## config.mk

```make
export PLATFORM = asap7
export DESIGN_NAME = dual_debouncer
export DESIGN_NICKNAME = d
export VERILOG_FILES = /design/src/rtl/ps2_pkg.sv /design/src/rtl/debounce_channel.sv /design/src/rtl/dual_debouncer.sv
export SDC_FILE = /design/constraint.sdc
export NUM_CORES = 1
export LEC_CHECK = 0
export ABC_AREA = 1
export ABC_CLOCK_PERIOD_IN_PS = 351
export BUFFER_PORTS_ARGS = -buffer_cell BUFx2_ASAP7_75t_R
export CAP_MARGIN = 10
export CORE_MARGIN = 1
export CORE_UTILIZATION = 60
export CORNER = BC
export CTS_CLUSTER_SIZE = 8
export DETAILED_ROUTE_END_ITERATION = 6
export HOLD_SLACK_MARGIN = 15.0
export PLACE_DENSITY = 0.81
export SLEW_MARGIN = 20
export SYNTH_ARGS = -nofsm -noshare
export SYNTH_HDL_FRONTEND = slang
export SYNTH_SLANG_ARGS = --single-unit
```

## constraint.sdc

```tcl
# times in ps, capacitances in fF
create_clock -name clk -period 351 [get_ports clk]
set_input_delay 17.55 -clock clk [delete_from_list [all_inputs] [get_ports clk]]
set_output_delay 17.55 -clock clk [all_outputs]
set_load 2 [all_outputs]
```

## src/rtl/ps2_pkg.sv

```systemverilog
// Shared constants for the PS/2 front end: debounce depth and idle line level.
package ps2_pkg;
  localparam int   DEBOUNCE_STABLE_COUNT_DEFAULT = 19;
  localparam logic PS2_IDLE_LEVEL                = 1'b1;
endpackage

```

## src/rtl/debounce_channel.sv

```systemverilog
// One debounce lane: 2-flop synchronizer, stability counter and registered output.
module debounce_channel
  import ps2_pkg::*;
#(
  parameter int   STABLE_COUNT = DEBOUNCE_STABLE_COUNT_DEFAULT,
  parameter logic RESET_LEVEL  = PS2_IDLE_LEVEL,
  parameter int   CNT_W        = $clog2(STABLE_COUNT)
) (
  input  logic clk,
  input  logic rst,
  input  logic i_in,
  output logic o_out
);

  localparam logic [CNT_W-1:0] CNT_MAX = CNT_W'(STABLE_COUNT - 1);

  logic             r_sync_a;
  logic             r_sync_b;
  logic [CNT_W-1:0] r_cnt;
  logic             r_out;
  logic             w_mismatch;

  assign w_mismatch = (r_sync_b != r_out);

  // Any return to equality clears the count, so short glitches never accumulate.
  always_ff @(posedge clk) begin
    if (rst) begin
      r_sync_a <= RESET_LEVEL;
      r_sync_b <= RESET_LEVEL;
      r_cnt    <= '0;
      r_out    <= RESET_LEVEL;
    end else begin
      r_sync_a <= i_in;
      r_sync_b <= r_sync_a;
      if (!w_mismatch) begin
        r_cnt <= '0;
      end else if (r_cnt == CNT_MAX) begin
        r_out <= r_sync_b;
        r_cnt <= '0;
      end else begin
        r_cnt <= r_cnt + 1'b1;
      end
    end
  end

  assign o_out = r_out;

endmodule

```

## src/rtl/dual_debouncer.sv

```systemverilog
// Two independent debounce lanes: channel 0 is the PS/2 clock, channel 1 the PS/2 data.
module dual_debouncer
  import ps2_pkg::*;
#(
  parameter int   STABLE_COUNT = DEBOUNCE_STABLE_COUNT_DEFAULT,
  parameter logic RESET_LEVEL  = PS2_IDLE_LEVEL,
  parameter int   CNT_W        = $clog2(STABLE_COUNT)
) (
  input  logic clk,
  input  logic rst,
  input  logic In0,
  input  logic In1,
  output logic Out0,
  output logic Out1
);

  logic [1:0] w_in;
  logic [1:0] w_out;

  assign w_in = {In1, In0};

  generate
    for (genvar gi = 0; gi < 2; gi++) begin : g_chan
      debounce_channel #(
        .STABLE_COUNT (STABLE_COUNT),
        .RESET_LEVEL  (RESET_LEVEL),
        .CNT_W        (CNT_W)
      ) u_chan (
        .clk   (clk),
        .rst   (rst),
        .i_in  (w_in[gi]),
        .o_out (w_out[gi])
      );
    end
  endgenerate

  assign Out0 = w_out[0];
  assign Out1 = w_out[1];

endmodule

```

==> impl_metrics.prom, run 1 <==
# TYPE chip_impl_metric gauge
chip_impl_metric{name="layout_worst_path_cycle_share",unit="%"} 37.71
chip_impl_metric{name="netSwitchingPower",unit="uW"} 26.18
chip_impl_metric{name="cts_setup_buffers",unit=""} 0
chip_impl_info{name="min_path_type",value="input pin to flip-flop"} 1
chip_impl_metric{name="hpwlAfterDp",unit="um"} 106.7
chip_impl_metric{name="numCtsBuffers",unit=""} 3
chip_impl_metric{name="sequentialPowerShare",unit="%"} 59.7
chip_impl_metric{name="num_io_pins",unit=""} 6
chip_impl_metric{name="max_freq",unit="GHz"} 7.555
chip_impl_metric{name="yosys.cell_types.count",unit=""} 18
chip_impl_metric{name="postSynth.asyncResetShare",unit="%"} 0
chip_impl_metric{name="skew_pair_late_insertion_delay",unit="ps"} 33
chip_impl_metric{name="peakVddDrop",unit="V"} 0.002937
chip_impl_metric{name="largest_stage_delay_on_the_critical_path",unit="ps"} 55
chip_impl_info{name="cts.root.buffer_cell",value="BUFx2_ASAP7_75t_R"} 1
chip_impl_info{name="tritoncts",value="done"} 1
chip_impl_info{name="critPathTopFamily",value="flip-flops"} 1
chip_impl_metric{name="max-cap-violations",unit=""} 0
chip_impl_metric{name="leakagePower",unit="uW"} 0.007480
chip_impl_info{name="hold_path.startpoint",value="rst"} 1
chip_impl_info{name="timing.rr.end",value="g_chan[0].u_chan.r_cnt[1]"} 1
chip_impl_info{name="post-synth-top-count-cell",value="DFFHQNx1_ASAP7_75t_R"} 1
chip_impl_metric{name="detailedPlace.worstSlack",unit="ps"} 216.6
chip_impl_metric{name="drt-pass1-iter-count",unit=""} 2
chip_impl_metric{name="effective_utilization_at_floorplan",unit="%"} 64.05
chip_impl_info{name="reg_to_reg_start",value="g_chan[0].u_chan.r_cnt[0]"} 1
chip_impl_metric{name="final_hold_fails",unit=""} 0
chip_impl_metric{name="detail_route.wl_per_cell",unit="um"} 1.156
chip_impl_metric{name="postCtsHoldBufs",unit=""} 7
chip_impl_metric{name="areaGrowthSynthToFinish",unit="%"} 16.87
chip_impl_info{name="run_status",value="finished, final reports clean"} 1
chip_impl_metric{name="period_needed",unit="ps"} 132.4
chip_impl_info{name="synth.top_cells.by_area",value="DFFHQNx1_ASAP7_75t_R, NOR2x1_ASAP7_75t_R, NAND2x1_ASAP7_75t_R, XNOR2x2_ASAP7_75t_R, NAND2x2_ASAP7_75t_R"} 1
chip_impl_metric{name="report.final.setup_viol",unit=""} 0
chip_impl_info{name="synth_top_area_cell",value="DFFHQNx1_ASAP7_75t_R"} 1
chip_impl_metric{name="place.gp.congestion",unit=""} 0.4933
chip_impl_metric{name="coreArea",unit="sq um"} 17.28
chip_impl_info{name="critPathLaunchType",value="flip-flop"} 1
chip_impl_metric{name="fraction_of_final_layout_cells_with_drive_strength_greater_than_1",unit="%"} 34.78
chip_impl_metric{name="total_buffers_and_inverters_traversed_by_the_critical_path",unit=""} 1
chip_impl_metric{name="power.share.clock",unit="%"} 34.5
chip_impl_metric{name="r2r_slack",unit="ps"} 219
chip_impl_metric{name="remaining_drc_errors",unit=""} 0
chip_impl_info{name="worstHoldEndpoint",value="g_chan[1].u_chan.o_out"} 1
chip_impl_metric{name="io_buffers",unit=""} 5
chip_impl_metric{name="die_x",unit="um"} 6.294
chip_impl_metric{name="placed_cells_incl_taps",unit=""} 111
chip_impl_metric{name="postCtsResizedCells",unit=""} 0
chip_impl_metric{name="cts_max_level",unit=""} 1
chip_impl_metric{name="cellPowerDensity",unit="nW/um^2"} 9073
chip_impl_metric{name="slew_viol_final",unit=""} 0
chip_impl_metric{name="synth_nets",unit=""} 82
chip_impl_metric{name="internal-power",unit="uW"} 91.15
chip_impl_metric{name="synthCells",unit=""} 78
chip_impl_info{name="path_cells",value="INVx3, NOR3x2, NAND2x2, NAND2x2, AOI21x1"} 1
chip_impl_metric{name="maximum_fanout_count_along_the_critical_path",unit=""} 5
chip_impl_metric{name="max_slew_margin",unit="%"} 83.38
chip_impl_metric{name="grt_max_degree",unit=""} 10
chip_impl_metric{name="floorplan.die_area",unit="sq um"} 39.61
chip_impl_metric{name="groute.usage.overall",unit="%"} 4.828
chip_impl_metric{name="first_global_vias",unit=""} 603
chip_impl_metric{name="die_height",unit="um"} 6.294
chip_impl_metric{name="number_of_diodes_added_for_antenna_fixing",unit=""} 0
chip_impl_info{name="rsz0062_at_grt",value="false"} 1
chip_impl_metric{name="finalNetCount",unit=""} 97
chip_impl_metric{name="syn_area",unit="sq um"} 11.07
chip_impl_metric{name="reg2regPathDepth",unit=""} 5
chip_impl_metric{name="final.setup.tns",unit="ps"} 0
chip_impl_metric{name="data_arrival_time_of_the_worst_path",unit="ps"} 157
chip_impl_metric{name="final_cells",unit=""} 122
chip_impl_metric{name="cts_sinks",unit=""} 16
chip_impl_metric{name="hold_path_depth",unit=""} 4
chip_impl_metric{name="post_synthesis_sequential_area_ratio",unit="%"} 42.16
chip_impl_info{name="crit_path_end_kind",value="flip-flop"} 1
chip_impl_metric{name="power.share.combinational",unit="%"} 5.8
chip_impl_metric{name="grt_first_pass_wirelength",unit="um"} 239
chip_impl_info{name="yosys-top-cells-count",value="DFFHQNx1_ASAP7_75t_R, NOR2x1_ASAP7_75t_R, NAND2x1_ASAP7_75t_R, INVx1_ASAP7_75t_R, AOI21x1_ASAP7_75t_R"} 1
chip_impl_metric{name="final.setup_skew",unit="ps"} 2.684
chip_impl_metric{name="rows",unit=""} 15
chip_impl_metric{name="critical_path_required",unit="ps"} 376
chip_impl_info{name="critical_path_class",value="flip-flop to flip-flop"} 1
chip_impl_metric{name="yosys_warnings",unit=""} 1
chip_impl_metric{name="antenna_violating_nets_left",unit=""} 0
chip_impl_metric{name="power.switching_fraction",unit="%"} 22.31
chip_impl_metric{name="grt-ovfl-total",unit=""} 0
chip_impl_metric{name="post-route-worst-setup-slack",unit="ps"} 218.6
chip_impl_metric{name="synth_top_area_share",unit="%"} 42.16
chip_impl_metric{name="worst_setup_hold_path_clk_slew",unit="ps"} 21
chip_impl_metric{name="aggregate_routed_wire_length",unit="um"} 141
chip_impl_info{name="postSynth.topFlopCell",value="DFFHQNx1_ASAP7_75t_R"} 1
chip_impl_info{name="crit_top_cell",value="NAND2x2_ASAP7_75t_R"} 1
chip_impl_metric{name="post_synth.cell_area_avg",unit="sq um"} 0.1419
chip_impl_metric{name="clk_path_buf_depth",unit=""} 2
chip_impl_metric{name="vias_per_cell",unit=""} 5.049
chip_impl_metric{name="dr_total_vias",unit=""} 616
chip_impl_metric{name="detail_route.iter0.violations",unit=""} 4
chip_impl_metric{name="ys_seq_elements",unit=""} 16
chip_impl_metric{name="max_slew.worst_pin.slew",unit="ps"} 53.17
chip_impl_info{name="crit_slowest_cell",value="DFFHQNx1_ASAP7_75t_R"} 1
-- worst max-delay path by stage --
stage | start | endpoint | cells after the start
after floorplan | g_chan[1].u_chan.r_cnt[0] | g_chan[1].u_chan.r_cnt[3] | 4
after global placement | g_chan[1].u_chan.r_cnt[3] | g_chan[1].u_chan.r_cnt[4] | 5
after detailed placement | g_chan[0].u_chan.r_cnt[0] | g_chan[0].u_chan.r_cnt[4] | 5
after CTS | g_chan[0].u_chan.r_cnt[0] | g_chan[0].u_chan.r_cnt[4] | 5
after global routing | g_chan[0].u_chan.r_cnt[0] | g_chan[0].u_chan.r_cnt[4] | 5
final | g_chan[0].u_chan.r_cnt[0] | g_chan[0].u_chan.r_cnt[1] | 5
-- layout make-up --
cell class	count	area, sq um
clock buffers	4	0.3353
fillers	74	4.345
inverters	10	0.4666
multi-input cells	50	5.715
flip-flops and latches	16	4.666
well taps	30	0.8748
repair buffers	12	0.8748
-- flip-flops by register name, indices dropped and copies added (netlist names) --
name and flops:
g_chan.u_chan.o_out 2, g_chan.u_chan.r_sync_b 2, g_chan.u_chan.r_sync_a 2, g_chan.u_chan.r_cnt 10
-- layer usage --
layer	wire, um	share of wire (%)	track usage [%]
M2	51	36	8.696
M3	75	53	9.930
M4	9	6.4	2.165
M5	4	2.8	2.740
M6	0	0	0
M7	0	0	0
-- stage by stage --
step / power [uW] / area (sq um) / util, % / hold slack, ps
after CTS: 117.5 / 12.93 / 74.85 / 15.84
after global routing: 120.1 / 12.93 / 74.85 / 17.24
after global placement: 77.75 / 12.09 / 69.96 / 30.56
after detailed placement: 77.85 / 12.09 / 69.96 / 30.93
after floorplan: 77.03 / 11.07 / - / 22.10
final: 117.3 / 12.93 / 74.85 / 17.69
-- cell families after synthesis --
group | synth area share [%]
xor gates and xnor gates | 10.14
DFF | 42.16
buffers and inverters | 6.192
and+or+nand+nor | 34.39
AOI/OAI and AO/OA | 7.115
-- cell usage in the layout, fill, tap and decap left out --
cell	netlist	routed
BUFx4f_ASAP7_75t_R	0	1
BUFx2_ASAP7_75t_R	1	15
AO21x1_ASAP7_75t_R	1	1
NAND2x1_ASAP7_75t_R	11	11
XNOR2x2_ASAP7_75t_R	4	4
AOI21x1_ASAP7_75t_R	5	5
NOR3x2_ASAP7_75t_R	1	1
OR2x2_ASAP7_75t_R	3	3
OAI21x1_ASAP7_75t_R	1	1
NOR3x1_ASAP7_75t_R	2	2
NAND2x2_ASAP7_75t_R	4	4
INVx1_ASAP7_75t_R	9	9
XOR2x2_ASAP7_75t_R	3	3
AND3x1_ASAP7_75t_R	1	1
INVx3_ASAP7_75t_R	1	1
NOR2x1_ASAP7_75t_R	13	13
DFFHQNx1_ASAP7_75t_R	16	16
NAND3x1_ASAP7_75t_R	1	1
-- tightest hold or removal path: stages --
cell and delay, ps:
BUFx2_ASAP7_75t_R 11, BUFx2_ASAP7_75t_R 19, AOI21x1_ASAP7_75t_R 9, NAND2x1_ASAP7_75t_R 6
-- power by group through the flow --
stage	clock, uW	sequential [uW]	combinational (uW)
final	40.5	70.0	6.83
after floorplan	0	72.6	4.39
after detailed placement	0	72.8	5.10
after CTS	40.7	70.0	6.77
after global routing	43.0	70.0	7.06
after global placement	0	72.7	5.03
(Power assumes the default switching activity.)
==> run 2, diff against run 1 <==
Settings changed: ABC_CLOCK_PERIOD_IN_PS 351 to 109, CORE_UTILIZATION 60 to 52, PLACE_DENSITY 0.81 to 0.75.
Clock period 351 ps to 109 ps, I/O delays scaled along.
==> run 2 against run 1 <==
  * Critical path type unchanged
  * The flow now finishes with violations (setup timing)
  * Routed wire length up 13%
  * Register-to-register slack worse by 240 ps
  * Worst hold slack better by 2.9 ps
  * Global-route usage up 0.26 points
  * Critical endpoint is now g_chan[1].u_chan.r_cnt[4]
  * Utilization up 1.9 points
  * Fmax up 4.5%
  * Largest cell class unchanged
==> impl_metrics.prom, run 2 (synthesis gave the netlist of run 1 again) <==
# TYPE chip_impl_metric gauge
chip_impl_metric{name="total_buffers_and_inverters_traversed_by_the_critical_path",unit=""} 0
chip_impl_metric{name="aggregate_routed_wire_length",unit="um"} 160
chip_impl_metric{name="max_slew.worst_pin.slew",unit="ps"} 30.80
chip_impl_metric{name="peakVddDrop",unit="V"} 0.007557
chip_impl_metric{name="multiInputGateArea",unit="sq um"} 5.832
chip_impl_info{name="crit_slowest_cell",value="DFFHQNx1_ASAP7_75t_R"} 1
chip_impl_metric{name="cts_max_level",unit=""} 1
chip_impl_metric{name="grt_max_degree",unit=""} 10
chip_impl_metric{name="final.setup_skew",unit="ps"} 2.863
chip_impl_info{name="critPathLaunchType",value="flip-flop"} 1
chip_impl_metric{name="detail_route.iter0.violations",unit=""} 2
chip_impl_info{name="violated_checks",value="setup timing"} 1
chip_impl_metric{name="layout_worst_path_cycle_share",unit="%"} 116.2
chip_impl_metric{name="sequential_cell_area",unit="sq um"} 4.695
chip_impl_metric{name="effective_utilization_at_floorplan",unit="%"} 56.47
chip_impl_metric{name="max_freq",unit="GHz"} 7.897
chip_impl_info{name="crit_top_cell",value="NAND2x2_ASAP7_75t_R"} 1
chip_impl_metric{name="cts_sinks",unit=""} 16
chip_impl_metric{name="max-cap-violations",unit=""} 0
chip_impl_metric{name="post-route-worst-setup-slack",unit="ps"} -17.63
chip_impl_metric{name="dr_total_vias",unit=""} 690
chip_impl_metric{name="grt-ovfl-total",unit=""} 0
chip_impl_metric{name="critical_path_required",unit="ps"} 132
chip_impl_metric{name="finalNetCount",unit=""} 118
chip_impl_metric{name="place.gp.congestion",unit=""} 0.5039
chip_impl_metric{name="period_needed",unit="ps"} 126.6
chip_impl_metric{name="number_of_diodes_added_for_antenna_fixing",unit=""} 0
chip_impl_metric{name="numCtsBuffers",unit=""} 3
chip_impl_metric{name="vias_per_cell",unit=""} 4.759
chip_impl_metric{name="largest_stage_delay_on_the_critical_path",unit="ps"} 47
chip_impl_metric{name="antenna_violating_nets_left",unit=""} 0
chip_impl_metric{name="sequentialPowerShare",unit="%"} 58.9
chip_impl_metric{name="fraction_of_final_layout_cells_with_drive_strength_greater_than_1",unit="%"} 51.33
chip_impl_metric{name="power.share.combinational",unit="%"} 6.9
chip_impl_metric{name="detailedPlace.worstSlack",unit="ps"} -16.86
chip_impl_metric{name="num_io_pins",unit=""} 6
chip_impl_metric{name="final.setup.tns",unit="ps"} -140.1
chip_impl_info{name="tritoncts",value="done"} 1
chip_impl_metric{name="drt-pass1-iter-count",unit=""} 2
chip_impl_metric{name="final_hold_fails",unit=""} 0
chip_impl_metric{name="worst_setup_hold_path_clk_slew",unit="ps"} 22
chip_impl_metric{name="final.hold.worst_slack",unit="ps"} 20.63
chip_impl_metric{name="maximum_fanout_count_along_the_critical_path",unit=""} 4
chip_impl_metric{name="floorplan.die_area",unit="sq um"} 43.73
chip_impl_metric{name="max_slew_margin",unit="%"} 90.37
chip_impl_info{name="rsz0062_at_grt",value="true"} 1
chip_impl_info{name="path_cells",value="NAND2x1, NOR2x1, NAND2x2, NAND2x2, AOI21x1"} 1
chip_impl_metric{name="internal-power",unit="uW"} 296.6
chip_impl_info{name="reg_with_most_ffs",value="g_chan.u_chan.r_cnt"} 1
chip_impl_metric{name="power.switching_fraction",unit="%"} 22.50
chip_impl_metric{name="die_height",unit="um"} 6.613
chip_impl_metric{name="leakagePower",unit="uW"} 0.01086
chip_impl_metric{name="die_x",unit="um"} 6.613
chip_impl_metric{name="largest_register_ff_count",unit=""} 10
chip_impl_metric{name="hpwlAfterDp",unit="um"} 112.4
chip_impl_metric{name="slew_viol_final",unit=""} 0
chip_impl_info{name="crit_path_end_kind",value="flip-flop"} 1
chip_impl_metric{name="clk_path_buf_depth",unit=""} 2
chip_impl_info{name="cts.root.buffer_cell",value="BUFx2_ASAP7_75t_R"} 1
chip_impl_metric{name="first_global_vias",unit=""} 688
chip_impl_metric{name="data_arrival_time_of_the_worst_path",unit="ps"} 150
chip_impl_metric{name="remaining_drc_errors",unit=""} 0
chip_impl_info{name="critPathTopFamily",value="simple AND/OR/NAND/NOR gates"} 1
chip_impl_metric{name="coreArea",unit="sq um"} 19.60
chip_impl_metric{name="cellPowerDensity",unit="nW/um^2"} 25440
chip_impl_metric{name="detail_route.wl_per_cell",unit="um"} 1.103
chip_impl_metric{name="rows",unit=""} 16
chip_impl_info{name="critical_path_class",value="flip-flop to flip-flop"} 1
chip_impl_metric{name="netSwitchingPower",unit="uW"} 86.13
chip_impl_metric{name="power.share.clock",unit="%"} 34.2
chip_impl_metric{name="skew_pair_late_insertion_delay",unit="ps"} 33
chip_impl_metric{name="report.final.setup_viol",unit=""} 12
chip_impl_info{name="layout_common_cells",value="BUFx3_ASAP7_75t_R, BUFx2_ASAP7_75t_R, DFFHQNx1_ASAP7_75t_R"} 1
chip_impl_info{name="run_status",value="finished with violations"} 1
chip_impl_metric{name="grt_first_pass_wirelength",unit="um"} 269
chip_impl_metric{name="groute.usage.overall",unit="%"} 5.088
chip_impl_metric{name="fin_total_pwr",unit="uW"} 382.8
chip_impl_metric{name="areaGrowthSynthToFinish",unit="%"} 35.97
chip_impl_metric{name="n_fill_cell",unit=""} 90
chip_impl_metric{name="io_buffers",unit=""} 5
chip_impl_info{name="mostFrequentLayoutCell",value="BUFx3_ASAP7_75t_R"} 1
chip_impl_info{name="min_path_type",value="input pin to flip-flop"} 1
[run 2: worst paths after layout]
| kind | from | end | slack [ps] | depth (start not counted) |
|---|---|---|---|---|
| setup / recovery | g_chan[1].u_chan.r_cnt[0] | g_chan[1].u_chan.r_cnt[4] | -18 | 5 |
| hold / removal | In0 | g_chan[0].u_chan.r_sync_a | 21 | 5 |
| setup reg to reg | g_chan[1].u_chan.r_cnt[0] | g_chan[1].u_chan.r_cnt[4] | -18 | 5 |
| hold reg to reg | g_chan[1].u_chan.r_sync_a | g_chan[1].u_chan.r_sync_b | 32 | 1 |
[run 2: layer usage]
metal	vias up	routed length, um	GRT usage (%)
M1	302	-	-
M2	362	56	9.267
M3	19	89	10.93
M4	7	10	2.549
M5	0	4	2.008
M6	0	0	0
M7	-	0	0
[run 2: worst min-delay path, stage by stage]
cell               delay (ps)
BUFx2_ASAP7_75t_R          11
BUFx2_ASAP7_75t_R          12
BUFx2_ASAP7_75t_R          12
OR2x2_ASAP7_75t_R          14
BUFx2_ASAP7_75t_R          12
[run 2: power by group through the flow]
stage	clock [uW]	sequential [uW]	combinational, uW
after detailed placement	0	234	18.5
after floorplan	0	234	14.1
after global routing	140	225	27.4
final	131	225	26.5
after global placement	0	234	18.3
after CTS	132	225	25.9
[run 2: timing repair]
action,CTS,global route
hold endpoints to repair,16,0
endpoints found under the setup margin,14,14
setup buffers,2,3
gates resized for setup,5,2
pin swaps,7,3
hold buffers,9,0
[run 2: metrics by stage]
step	cell area (sq um)	cells	utilization, %
global placement	13.38	127	68.30
CTS	14.76	142	75.30
floorplan	11.08	78	-
detailed placement	13.38	127	68.30
finish	15.05	145	76.79
global route	15.05	145	76.79
[run 2: cell type report]
| type | instances | area share (%) |
|---|---|---|
| sequential | 16 | 31.20 |
| clock buffer | 4 | 2.229 |
| tap | 32 | 6.202 |
| multi-input combinational | 50 | 38.76 |
| timing repair buffer | 33 | 18.41 |
| inverter | 10 | 3.198 |
==> run 3, diff against run 2 <==
Settings changed: ABC_CLOCK_PERIOD_IN_PS 109 to 110, CELL_PAD_IN_SITES_DETAIL_PLACEMENT from default to 1, CELL_PAD_IN_SITES_GLOBAL_PLACEMENT from default to 1, CORE_UTILIZATION 52 to 42, PLACE_DENSITY 0.75 to default, PLACE_DENSITY_LB_ADDON from default to 0.1.
Clock period 109 ps to 110 ps, I/O delays scaled along.
==> run 3 against run 2 <==
  * First-iteration DRC count increased to 4.0 times the previous value
  * The run still ends with setup timing unresolved
  * Critical path type unchanged
  * Non-clock buffer count increased by 5
  * Combinational power increased by 11%
  * Register-to-register slack improved by 3 ps
==> impl_metrics.prom, run 3 (synthesis gave the netlist of run 1 again) <==
# TYPE chip_impl_metric gauge
chip_impl_info{name="layout_common_cells",value="BUFx3_ASAP7_75t_R, BUFx2_ASAP7_75t_R, DFFHQNx1_ASAP7_75t_R"} 1
chip_impl_metric{name="maximum_fanout_count_along_the_critical_path",unit=""} 2
chip_impl_info{name="crit_slowest_cell",value="DFFHQNx2_ASAP7_75t_R"} 1
chip_impl_metric{name="report.final.setup_viol",unit=""} 12
chip_impl_info{name="cts.root.buffer_cell",value="BUFx2_ASAP7_75t_R"} 1
chip_impl_metric{name="dr_total_vias",unit=""} 706
chip_impl_metric{name="floorplan.die_area",unit="sq um"} 50.88
chip_impl_metric{name="cts_max_level",unit=""} 1
chip_impl_info{name="violated_checks",value="setup timing"} 1
chip_impl_metric{name="placed_cell_area",unit="sq um"} 13.59
chip_impl_metric{name="numCtsBuffers",unit=""} 3
chip_impl_metric{name="leakagePower",unit="uW"} 0.01159
chip_impl_info{name="mostFrequentLayoutCell",value="BUFx3_ASAP7_75t_R"} 1
chip_impl_metric{name="final_cells",unit=""} 154
chip_impl_metric{name="worst_setup_hold_path_clk_slew",unit="ps"} 21
chip_impl_info{name="reg_with_most_ffs",value="g_chan.u_chan.r_cnt"} 1
chip_impl_metric{name="detail_route.wl_per_cell",unit="um"} 1.318
chip_impl_metric{name="m3WireLength",unit="um"} 109
chip_impl_metric{name="max_slew.worst_pin.slew",unit="ps"} 38.49
chip_impl_metric{name="num_io_pins",unit=""} 6
chip_impl_metric{name="cellPowerDensity",unit="nW/um^2"} 24350
chip_impl_info{name="critical_path_class",value="flip-flop to flip-flop"} 1
chip_impl_info{name="min_path_type",value="input pin to flip-flop"} 1
chip_impl_metric{name="die_x",unit="um"} 7.133
chip_impl_metric{name="routed-wl-m4",unit="um"} 10
chip_impl_info{name="run_status",value="finished with violations"} 1
chip_impl_metric{name="cts_sinks",unit=""} 16
chip_impl_metric{name="rows",unit=""} 18
chip_impl_metric{name="coreArea",unit="sq um"} 24.67
chip_impl_metric{name="detail_route.iter0.violations",unit=""} 8
chip_impl_metric{name="finalNetCount",unit=""} 123
chip_impl_metric{name="clk_path_buf_depth",unit=""} 2
chip_impl_info{name="crit_path_end_kind",value="flip-flop"} 1
chip_impl_metric{name="effective_utilization_at_floorplan",unit="%"} 44.86
chip_impl_metric{name="aggregate_routed_wire_length",unit="um"} 203
chip_impl_metric{name="skew_pair_late_insertion_delay",unit="ps"} 32
chip_impl_info{name="critPathLaunchType",value="flip-flop"} 1
chip_impl_metric{name="hpwlAfterDp",unit="um"} 115.7
chip_impl_metric{name="remaining_drc_errors",unit=""} 0
chip_impl_metric{name="groute.usage.overall",unit="%"} 4.988
chip_impl_metric{name="post-route-worst-setup-slack",unit="ps"} -14.85
chip_impl_metric{name="first_global_vias",unit=""} 725
chip_impl_metric{name="largest_register_ff_count",unit=""} 10
chip_impl_metric{name="drt-pass1-iter-count",unit=""} 2
chip_impl_metric{name="vias_per_cell",unit=""} 4.584
chip_impl_metric{name="io_buffers",unit=""} 5
chip_impl_metric{name="final_hold_fails",unit=""} 0
chip_impl_metric{name="place.gp.congestion",unit=""} 0.4798
chip_impl_metric{name="grt_first_pass_wirelength",unit="um"} 309
chip_impl_metric{name="total_buffers_and_inverters_traversed_by_the_critical_path",unit=""} 2
chip_impl_metric{name="critical_path_required",unit="ps"} 136
chip_impl_metric{name="postLayoutCellArea",unit="sq um"} 15.73
chip_impl_metric{name="placed_cells_incl_taps",unit=""} 132
chip_impl_metric{name="slew_viol_final",unit=""} 0
chip_impl_metric{name="max_freq",unit="GHz"} 8.010
chip_impl_metric{name="areaGrowthSynthToFinish",unit="%"} 42.16
chip_impl_metric{name="die_height",unit="um"} 7.133
chip_impl_info{name="critPathTopFamily",value="flip-flops"} 1
chip_impl_metric{name="data_arrival_time_of_the_worst_path",unit="ps"} 151
chip_impl_metric{name="grt_max_degree",unit=""} 10
chip_impl_metric{name="m2Wirelength",unit="um"} 80
chip_impl_metric{name="layout_worst_path_cycle_share",unit="%"} 113.5
chip_impl_info{name="tritoncts",value="done"} 1
chip_impl_info{name="path_cells",value="BUFx6f, BUFx6f, NOR2x1, XOR2x2, NOR2x1"} 1
chip_impl_metric{name="peakVddDrop",unit="V"} 0.008813
chip_impl_metric{name="antenna_violating_nets_left",unit=""} 0
chip_impl_metric{name="fraction_of_final_layout_cells_with_drive_strength_greater_than_1",unit="%"} 53.39
chip_impl_info{name="rsz0062_at_grt",value="true"} 1
chip_impl_metric{name="final.setup_skew",unit="ps"} 2.252
chip_impl_metric{name="period_needed",unit="ps"} 124.8
chip_impl_metric{name="number_of_diodes_added_for_antenna_fixing",unit=""} 0
chip_impl_metric{name="max-cap-violations",unit=""} 0
chip_impl_metric{name="largest_stage_delay_on_the_critical_path",unit="ps"} 50
chip_impl_metric{name="grt-ovfl-total",unit=""} 0
chip_impl_metric{name="max_slew_margin",unit="%"} 87.97
run 3: cell types whose count changed in the layout (fill, tap and decap cells not counted), sizes merged:
| cell | delta |
|---|---|
| BUF | +5 |
run 3: worst min-delay path, cell delays in order:
cell	delay (ps)
BUFx2_ASAP7_75t_R	10
BUFx2_ASAP7_75t_R	12
BUFx2_ASAP7_75t_R	12
OR2x2_ASAP7_75t_R	15
BUFx2_ASAP7_75t_R	12
run 3: power by group:
| group | switching (uW) | internal [uW] | leakage (uW) |
|---|---|---|---|
| Sequential | 2.79 | 221 | 0.00253 |
| Clock | 71.6 | 58.8 | 0.000217 |
| Combinational | 12.7 | 16.6 | 0.00884 |
| Total | 87.1 | 296 | 0.0116 |
run 3: final cells by class:
cell class | instances | area [sq um]
timing repair buffer | 38 | 3.266
inverter | 10 | 0.4811
fill | 198 | 8.938
clock buffer | 4 | 0.3353
multi-input combinational | 50 | 5.905
sequential | 16 | 4.695
tap | 36 | 1.050
run 3: stage by stage:
stage	setup WS (ps)	TNS [ps]	utilization (%)	hold slack (ps)	power, uW
after detailed placement	-18.34	-174.9	55.08	21.68	250.5
after CTS	-14.15	-113.8	61.17	20.01	383.4
after global routing	-19.42	-190.2	63.77	20.50	393.5
after global placement	-17.19	-166.9	55.08	21.63	250.1
after floorplan	-17.52	-155.4	-	10.05	245.8
final	-14.85	-137.5	63.77	20.64	383.0
run 3: worst paths after layout:
path                                                  end  cells past startpoint                 startpoint  slack, ps
worst min register to register  g_chan[1].u_chan.r_sync_b                      1  g_chan[1].u_chan.r_sync_a         32
worst min-delay path            g_chan[1].u_chan.r_sync_a                      5                        In1         21
worst max-delay path            g_chan[0].u_chan.r_cnt[2]                      5  g_chan[0].u_chan.r_cnt[0]        -15
worst max register to register  g_chan[0].u_chan.r_cnt[2]                      5  g_chan[0].u_chan.r_cnt[0]        -15
run 3: what timing repair did:
item	4_1_cts	5_1_grt
pin swaps	11	8
hold endpoints to repair	16	0
endpoints found under the setup margin	14	14
hold buffers	9	0
resized for setup	5	2
setup buffers	4	5
run 3: per-layer routing:
metal	global-route usage, %	vias up	share of wire [%]
M1	-	311	-
M2	10.31	377	39
M3	10.19	14	54
M4	2.151	4	4.9
M5	1.606	0	0.99
M6	0	0	0
M7	0	-	0
